**src/rtl/muldiv_pkg.sv**
```systemverilog
// Shared operation codes and FSM state type for the E-stage multiply/divide unit.
package muldiv_pkg;
  localparam logic [2:0] mdu_MULT  = 3'd0;
  localparam logic [2:0] mdu_MULTU = 3'd1;
  localparam logic [2:0] mdu_DIV   = 3'd2;
  localparam logic [2:0] mdu_DIVU  = 3'd3;
  localparam logic [2:0] mdu_MTHI  = 3'd4;
  localparam logic [2:0] mdu_MTLO  = 3'd5;
  localparam logic [2:0] mdu_MADD  = 3'd6;
  localparam logic [2:0] mdu_MADDU = 3'd7;

  typedef enum logic [1:0] {IDLE, MUL, DIV} mdu_state_t;
endpackage

```
**src/rtl/muldiv_calc.sv**
```systemverilog
// Combinational datapath: product, quotient/remainder or accumulate on latched operands.
// MADD/MADDU accumulation is present only when MDU_MADD_EN is defined.
module muldiv_calc
  import muldiv_pkg::*;
(
  input  logic [31:0] i_a,
  input  logic [31:0] i_b,
  input  logic [2:0]  i_op,
  input  logic [31:0] i_hi,
  input  logic [31:0] i_lo,
  output logic [63:0] o_res,
  output logic        o_dz
);
  logic        w_sgn, w_neg_a, w_neg_b, w_is_div, w_dz;
  logic [31:0] w_mag_a, w_mag_b, w_dvsr, w_q, w_r, w_q_s, w_r_s;
  logic [63:0] w_umag, w_prod;

  assign w_sgn   = (i_op == mdu_MULT) || (i_op == mdu_DIV) || (i_op == mdu_MADD);
  assign w_neg_a = w_sgn & i_a[31];
  assign w_neg_b = w_sgn & i_b[31];
  // Work on magnitudes so 0x80000000 / -1 wraps to 0x80000000 without overflow.
  assign w_mag_a = w_neg_a ? -i_a : i_a;
  assign w_mag_b = w_neg_b ? -i_b : i_b;

  assign w_umag = {32'd0, w_mag_a} * {32'd0, w_mag_b};
  assign w_prod = (w_neg_a ^ w_neg_b) ? -w_umag : w_umag;

  assign w_is_div = (i_op == mdu_DIV) || (i_op == mdu_DIVU);
  assign w_dz     = (i_b == 32'd0);
  assign w_dvsr   = w_dz ? 32'd1 : w_mag_b;
  assign w_q      = w_mag_a / w_dvsr;
  assign w_r      = w_mag_a % w_dvsr;
  assign w_q_s    = (w_neg_a ^ w_neg_b) ? -w_q : w_q;
  assign w_r_s    = w_neg_a ? -w_r : w_r;
  assign o_dz     = w_is_div & w_dz;

  always_comb begin
    o_res = {i_hi, i_lo};
    case (i_op)
      mdu_MULT, mdu_MULTU: o_res = w_prod;
      mdu_DIV, mdu_DIVU:   o_res = {w_r_s, w_q_s};
`ifdef MDU_MADD_EN
      mdu_MADD, mdu_MADDU: o_res = {i_hi, i_lo} + w_prod;
`endif
      default:             o_res = {i_hi, i_lo};
    endcase
  end
endmodule

```
**src/rtl/muldiv_unit.sv**
```systemverilog
// Multi-cycle multiply/divide unit owning HI/LO; busy drives the hazard stall.
// Optional MADD/MADDU (mod 6/7) enabled by defining MDU_MADD_EN.
module muldiv_unit
  import muldiv_pkg::*;
#(
  parameter int MUL_LAT = 5,
  parameter int DIV_LAT = 10
) (
  input  logic        clk,
  input  logic        rst,
  input  logic [31:0] d1,
  input  logic [31:0] d2,
  input  logic        start,
  input  logic [2:0]  mod,
  output logic [31:0] HI,
  output logic [31:0] LO,
  output logic        busy
);
  localparam int MAX_LAT = (MUL_LAT > DIV_LAT) ? MUL_LAT : DIV_LAT;
  localparam int CW      = $clog2(MAX_LAT + 1);

  mdu_state_t  r_state, w_state_nxt;
  logic [CW-1:0] r_cnt, w_cnt_nxt;
  logic [31:0] r_a, r_b, r_hi, r_lo;
  logic [2:0]  r_op;
  logic        w_ld, w_commit, w_wr_hi, w_wr_lo, w_dz;
  logic [63:0] w_res;

  muldiv_calc u_calc (
    .i_a  (r_a),
    .i_b  (r_b),
    .i_op (r_op),
    .i_hi (r_hi),
    .i_lo (r_lo),
    .o_res(w_res),
    .o_dz (w_dz)
  );

  always_comb begin
    w_state_nxt = r_state;
    w_cnt_nxt   = r_cnt;
    w_ld        = 1'b0;
    w_commit    = 1'b0;
    w_wr_hi     = 1'b0;
    w_wr_lo     = 1'b0;
    case (r_state)
      IDLE: if (start) begin
        case (mod)
`ifdef MDU_MADD_EN
          mdu_MULT, mdu_MULTU, mdu_MADD, mdu_MADDU: begin
`else
          mdu_MULT, mdu_MULTU: begin
`endif
            w_ld        = 1'b1;
            w_cnt_nxt   = CW'(MUL_LAT);
            w_state_nxt = MUL;
          end
          mdu_DIV, mdu_DIVU: begin
            w_ld        = 1'b1;
            w_cnt_nxt   = CW'(DIV_LAT);
            w_state_nxt = DIV;
          end
          mdu_MTHI: w_wr_hi = 1'b1;
          mdu_MTLO: w_wr_lo = 1'b1;
          default: ;
        endcase
      end
      MUL, DIV: begin
        // start is ignored here; the hazard unit never issues one while busy.
        w_cnt_nxt = r_cnt - CW'(1);
        if (r_cnt == CW'(1)) begin
          w_state_nxt = IDLE;
          w_commit    = !w_dz;
        end
      end
      default: w_state_nxt = IDLE;
    endcase
  end

  always_ff @(posedge clk) begin
    if (rst) begin
      r_state <= IDLE;
      r_cnt   <= '0;
      r_a     <= '0;
      r_b     <= '0;
      r_op    <= '0;
      r_hi    <= '0;
      r_lo    <= '0;
    end else begin
      r_state <= w_state_nxt;
      r_cnt   <= w_cnt_nxt;
      if (w_ld) begin
        r_a  <= d1;
        r_b  <= d2;
        r_op <= mod;
      end
      if (w_commit) {r_hi, r_lo} <= w_res;
      if (w_wr_hi) r_hi <= d1;
      if (w_wr_lo) r_lo <= d1;
    end
  end

  assign HI   = r_hi;
  assign LO   = r_lo;
  assign busy = (r_state != IDLE);
endmodule

```
**config.mk**
```make
export PLATFORM = ihp-sg13g2
export DESIGN_NAME = muldiv_unit
export DESIGN_NICKNAME = d
export VERILOG_FILES = /design/src/rtl/muldiv_pkg.sv /design/src/rtl/muldiv_calc.sv /design/src/rtl/muldiv_unit.sv
export SDC_FILE = /design/constraint.sdc
export NUM_CORES = 2
export LEC_CHECK = 0
export ABC_AREA = 1
export BUFFER_PORTS_ARGS = -buffer_cell sg13g2_buf_2
export CAP_MARGIN = 20
export CORE_AREA = 25 25 545 548
export CTS_BUF_LIST = sg13g2_buf_4 sg13g2_buf_8
export CTS_CLUSTER_DIAMETER = 40
export DETAILED_ROUTE_END_ITERATION = 8
export DIE_AREA = 0 0 570 573
export GPL_TIMING_DRIVEN = 0
export PLACE_DENSITY = 0.7
export SYNTH_ARGS = -nofsm -noshare
export SYNTH_HDL_FRONTEND = slang
export SYNTH_SLANG_ARGS = --single-unit
```
**constraint.sdc**
```tcl
create_clock -name clk -period 60 [get_ports clk]
set_input_delay 3 -clock clk [delete_from_list [all_inputs] [get_ports clk]]
set_output_delay 3 -clock clk [all_outputs]
set_load 0.05 [all_outputs]
```
# Word-level counts from Yosys, hierarchy flattened
# Index checks and enable logic that the tools add are counted.
[word_totals] reg_bits=137 word_cells=88
[op_classes] n_addsub=6 n_mul=1 div_mod_pow=2 eq_ne=15 mux=29 bitwise=4 reduce_logical=24
[op_table] op="two-way mux 32 bit" count=9
[op_table] op="negation 32 bit" count=4
[op_table] op="case mux 64 bit (2 select lines)" count=1
[op_table] op="multiplier 32 x 32 -> 64 bit" count=1
[op_table] op="two-way mux 64 bit" count=1
[op_table] op="negation 64 bit" count=1
[op_table] op="divider 32 x 32 -> 32 bit" count=1
[op_table] op="zero test 32 bit" count=1
[op_table] op="remainder unit 32 x 32 -> 32 bit" count=1
[op_table] op="case mux 4 bit (2 select lines)" count=2
[op_table] op="equality test 3 x 2 -> 1 bit, second input constant" count=4
[op_table] op="two-way mux 1 bit" count=11
[op_table] op="OR reduction 2 bit" count=5
[op_table] op="equality test 3 bit, second input constant" count=3
[op_table] op="case mux 2 bit (2 select lines)" count=2
[op_table] op="nonzero test 2 bit" count=4
[op_table] op="equality test 3 x 1 -> 1 bit, second input constant" count=2
[op_table] op="zero test 3 bit" count=2
[op_table] op="AND reduction 3 bit" count=2
[op_table] op="nonzero test 3 bit" count=2
[op_table] op="equality test 4 x 1 -> 1 bit, second input constant" count=1
[op_table] op="two-way mux 2 bit" count=2
[op_table] op="two-way mux 4 bit" count=1
[op_table] op="!= test 2 bit, second input constant" count=2
[op_table] op="other kinds (11)" count=16

# Depth between registers and ports, before layout
[logic_depth] word_depth=12 mapped_depth=690

# By module
# Synthesis repeated with hierarchy kept, for this count alone.
[unflattened] cells_unflattened=13470 hier_area_um2=149457.2
[modules_own_cells] module="muldiv_calc" n_inst=1 cells_per_inst=12480 area_each_um2=135499.0 seq_area_each_um2=0.0
[modules_own_cells] module="muldiv_unit" n_inst=1 cells_per_inst=990 area_each_um2=13958.2 seq_area_each_um2=6711.5

# Worst setup path after synthesis
# Ideal clock, no wire load.
[synth_path] kind="reg2reg" start="register r_b[0]" end="register r_lo[29] (netlist: LO[29])" setup_time_ns=0.123 t_arrival_ns=42.797 slack_ns=17.080 stages_incl_launch_ff=656 path_buffers=65 period_less_slack_ns=42.920 path_cell_list="dfrbpq_1 buf_16 nor2_2 nand4_1 buf_4 nor3_2 nand3_1 buf_4 nor3_2 nand3_1 buf_8 nor3_2 buf_8 nand3_1 nand3_1 nand3_1 buf_4 nor3_2 (+620 left out) buf_4 nor2b_2 buf_8 nand2_2 nor2_1 nand2_2 nor3_2 nand2_2 nor2_2 nand2_2 buf_4 nor3_2 a21o_2 buf_8 nand2_2 a21oi_1 o21ai_1 a21oi_2"
[synth_via] elab_chain_len=9
[synth_lines] item="start, declared" line="muldiv_unit.sv:24" source="logic [31:0] r_a, r_b, r_hi, r_lo;"
[synth_lines] item="start signal, assigned" line="muldiv_unit.sv:85" source="r_b <= '0;"
[synth_lines] item="start signal, assigned" line="muldiv_unit.sv:94" source="r_b <= d2;"
[synth_lines] item="negation 32 bit" line="muldiv_calc.sv:23" source="assign w_mag_b = w_neg_b ? -i_b : i_b;"
[synth_lines] item="two-way mux 32 bit" line="muldiv_calc.sv:23"
[synth_lines] item="two-way mux 32 bit" line="muldiv_calc.sv:30" source="assign w_dvsr = w_dz ? 32'd1 : w_mag_b;"
[synth_lines] item="divider 32 x 32 -> 32 bit" line="muldiv_calc.sv:31" source="assign w_q = w_mag_a / w_dvsr;"
[synth_lines] item="negation 32 bit" line="muldiv_calc.sv:33" source="assign w_q_s = (w_neg_a ^ w_neg_b) ? -w_q : w_q;"
[synth_lines] item="two-way mux 32 bit" line="muldiv_calc.sv:33"
[synth_lines] item="case mux 64 bit (2 select lines)" line="muldiv_calc.sv:39" source="case (i_op)"
[synth_lines] item="two-way mux 32 bit" line="muldiv_unit.sv:97" source="if (w_commit) {r_hi, r_lo} <= w_res;"
[synth_lines] item="two-way mux 32 bit" line="muldiv_unit.sv:99" source="if (w_wr_lo) r_lo <= d1;"
[synth_lines] item="end signal, assigned" line="muldiv_unit.sv:97"
[synth_lines] item="end, declared" line="muldiv_unit.sv:24"
# Several ways; a longest one is shown, not always the timed one. The select of a mux whose other input is x is not followed.
# A chain may end at the register's enable or synchronous reset.

# Worst setup path in the final report
[layout_path] start="register r_b[0]" end="register r_hi[25] (netlist: HI[25])"
[layout_via] elab_chain_len=9
[layout_lines] item="negation 32 bit" line="muldiv_calc.sv:23"
[layout_lines] item="two-way mux 32 bit" line="muldiv_calc.sv:23"
[layout_lines] item="two-way mux 32 bit" line="muldiv_calc.sv:30"
[layout_lines] item="remainder unit 32 x 32 -> 32 bit" line="muldiv_calc.sv:32" source="assign w_r = w_mag_a % w_dvsr;"
[layout_lines] item="negation 32 bit" line="muldiv_calc.sv:34" source="assign w_r_s = w_neg_a ? -w_r : w_r;"
[layout_lines] item="two-way mux 32 bit" line="muldiv_calc.sv:34"
[layout_lines] item="case mux 64 bit (2 select lines)" line="muldiv_calc.sv:39"
[layout_lines] item="two-way mux 32 bit" line="muldiv_unit.sv:97"
[layout_lines] item="two-way mux 32 bit" line="muldiv_unit.sv:98" source="if (w_wr_hi) r_hi <= d1;"
[layout_lines] item="end signal, assigned" line="muldiv_unit.sv:97"
[layout_lines] item="end, declared" line="muldiv_unit.sv:24"
# Several ways; a longest one is shown, not always the timed one. The select of a mux whose other input is x is not followed.

==> impl_metrics.csv <==
group,metric,value,unit
finish,synthToLayoutAreaGrowth,5.83,%
timing,slew_headroom,0.636,
clock_network,clkLatencyLatePin,0.32,ns
clock_network,cts_hold_buf,0,
clock_network,cts_root_buf,"buf_8",
logic_synthesis,synth_area_leaders,"xor2_1 (14%), xnor2_1 (9.3%), buf_16 (9.0%)",
timing,period_share,0.944,
critical_path,crit_path_max_incr_delay,0.28,ns
timing,hold_viol_final,0,
drt,wl_per_cell,32.6,um
finish,fillers,15900,
drt,vias_per_cell,6.34,
logic_synthesis,synth_top_area_frac,0.138,
die,initial_core_util,0.550,
grt,antenna_found_initial,10,
clock_network,cts_tree,"done",
critical_path,path_max_fanout,8,
outcome,violations,"max-fanout violations",
critical_path,end_kind,"register",
drt,wl_metal2,193000,um
timing,fmax,17.7,MHz
drt,wl_metal4,49900,um
die,rows,137,
outcome,status,"finished, violations left",
clock_network,h-tree-depth,5,
die,die_h,573,um
drt,antenna_left,0,
placement,place_area,0.154,mm2
timing,report.final.slew_viol_count,0,
critical_path,critPathLaunchType,"register",
die,coreArea,0.269,mm2
grt,track_usage,0.174,
die,die-area,0.327,mm2
clock_network,clkTransAtPathRegs,0.03,ns
critical_path,cp_common_cell,"nand2_2",
drt,drc_errors,0,
finish,final_area,0.157,mm2
logic_synthesis,synth-seq-cells,137,
drt,dr_wl_metal3,212000,um
clock_network,numClockSinks,137,
worst_hold_path,hp-class,"register to register",
grt,grt_pass1_wl,643000,um
placement,dp_hpwl,406000,um
critical_path,crit_type,"register to register",
finish,fin_nets,14200,
drt,drt_iter0_markers,7625,
timing,worst_pin_slew,0.912,ns
finish,fin_cells,14100,
clock_network,cts_buffers,49,
timing,timing.hold.ws,0.304,ns
logic_synthesis,synth_cells,13200,
timing,rsz0062_at_grt,"true",
drt,routed-via-count,89500,
logic_synthesis,synth-seq-area-share,0.0454,
timing,min_period,56.62,ns
die,n_tap_cell,0,
die,die_w,570,um
logic_synthesis,synth_area,0.148,mm2
placement,gp_congestion,0.571,
logic_synthesis,synth_cell_types,47,
critical_path,r2r_start,"r_b[0]",
finish,drive_gt1_frac,0.185,
timing,finClkSkew,0.0161,ns
clock_network,cts_buffer_depth,3,
placement,portBuffers,133,
grt,grt_pass1_vias,81600,
logic_synthesis,synth_top_flop_cell,"dfrbpq_1",
grt,grt_overflow,0,
critical_path,setup.worst_path.start,"r_b[0]",
critical_path,crit_path_top_delay_cell,"nand4_1",
placement,dp.cells,13900,
critical_path,cp.required,60.19,ns
die,io_pins,135,
timing,drv_fanout,1,
logic_synthesis,syn_area_per_cell,11.2,um2
logic_synthesis,synth_area_leader_cell,"xor2_1",
drt,routed_wl,460000,um
timing,setup_viol,0,
worst_hold_path,hold_start,"r_op[0]",
logic_synthesis,ys_warn_count,1,
critical_path,cp.arrival,56.81,ns
grt,grt_max_degree,17,
drt,first_pass_iters,5,
run,max_cap_viol_count,0,
-- worst paths after layout --
check,end,slack (ns),cells past startpoint
min reg2reg,r_op[0],0.30,2
max,HI[25],3.38,666
max reg2reg,HI[25],3.38,666
min,r_op[0],0.30,2
-- cells in the final DEF, fill, tap and decap left out, drive strengths merged, types with 14 or more instances in the layout --
| cell | n |
|---|---|
| nor2 | 2006 |
| nand2 | 2648 |
| nand4 | 49 |
| a21o | 263 |
| dfrbpq | 137 |
| nor4 | 14 |
| xnor2 | 945 |
| or2 | 67 |
| nand3b | 71 |
| and2 | 317 |
| tiehi | 137 |
| o21ai | 819 |
| a22oi | 65 |
| nor3 | 67 |
| xor2 | 1403 |
| buf | 1568 |
| nor2b | 548 |
| inv | 994 |
| nand3 | 433 |
| a221oi | 41 |
| a21oi | 1115 |
| nand2b | 392 |
-- cell families after synthesis --
kind of cell | after synthesis | synth area share
AND/OR/NAND/NOR | 6626 | 0.384
XOR/XNOR | 2348 | 0.230
AO/OA/AOI/OAI | 2303 | 0.157
buffers and inverters | 1741 | 0.183
flip-flops | 137 | 0.0454
multiplexers | 4 | 0.000540
other | 1 | 0.0000491
-- sequential cells by signal (all words and copies together), names as in the netlist --
register and flops:
r_b 32, HI 32, LO 32, r_op 3, r_cnt 4, r_a 32, r_state 2
-- metal layers --
| metal | part of all wire | global-route usage |
|---|---|---|
| Metal2 | 0.42 | 0.378 |
| Metal4 | 0.11 | 0.0253 |
| Metal3 | 0.46 | 0.297 |
| Metal5 | 0.0096 | 0.00303 |
-- worst max-delay path, delay by kind of cell (launching register included) --
kind | cells | cell delay, ns
DFF | 1 | 0.20
xor gates and xnor gates | 1 | 0.14
AOI/OAI and AO/OA | 33 | 3.91
buffers and inverters | 181 | 17.26
and+or+nand+nor | 451 | 34.84
-- synth_stat cells (156+ instances only) --
cell         n
nand2_1   1816
nor2_1    1765
xor2_1    1403
xnor2_1    945
a21oi_1    931
nand2_2    832
o21ai_1    819
inv_1      721
nor2b_1    495
nand3_1    433
nand2b_1   320
and2_1     312
buf_16     293
a21o_1     252
nor2_2     241
buf_8      190
a21oi_2    184
inv_2      158
buf_1      156
-- layout make-up --
class | count | area, um2 | area share
Multi-Input combinational cell | 11300 | 114000 | 0.730
Buffer | 756 | 20500 | 0.131
Sequential cell | 137 | 6710 | 0.0429
Inverter | 985 | 6500 | 0.0415
Timing Repair Buffer | 768 | 6310 | 0.0403
Clock buffer | 49 | 1160 | 0.00738
Tie cell | 137 | 994 | 0.00635
Clock inverter | 9 | 49.0 | 0.000313
Antenna cell | 2 | 10.9 | 0.0000695
-- metrics by stage --
stage / setup TNS, ns / utilization / setup slack, ns
final: 0 / 0.582 / 3.38
after global routing: -14.80 / 0.582 / -0.709
after CTS: 0 / 0.578 / 0.0541
after detailed placement: -220.90 / 0.572 / -4.70
after global placement: 0 / 0.558 / 9.11
after floorplan: 0 / - / 17.08
-- what timing repair did --
action,CTS,global route
pin swaps,17,64
setup buffers,20,107
resized for setup,41,97
setup endpoints to repair,64,64
Power is left out: the tool's default activity adds up to more than one toggle a clock period on the data nets, which glitch-free logic cannot reach.
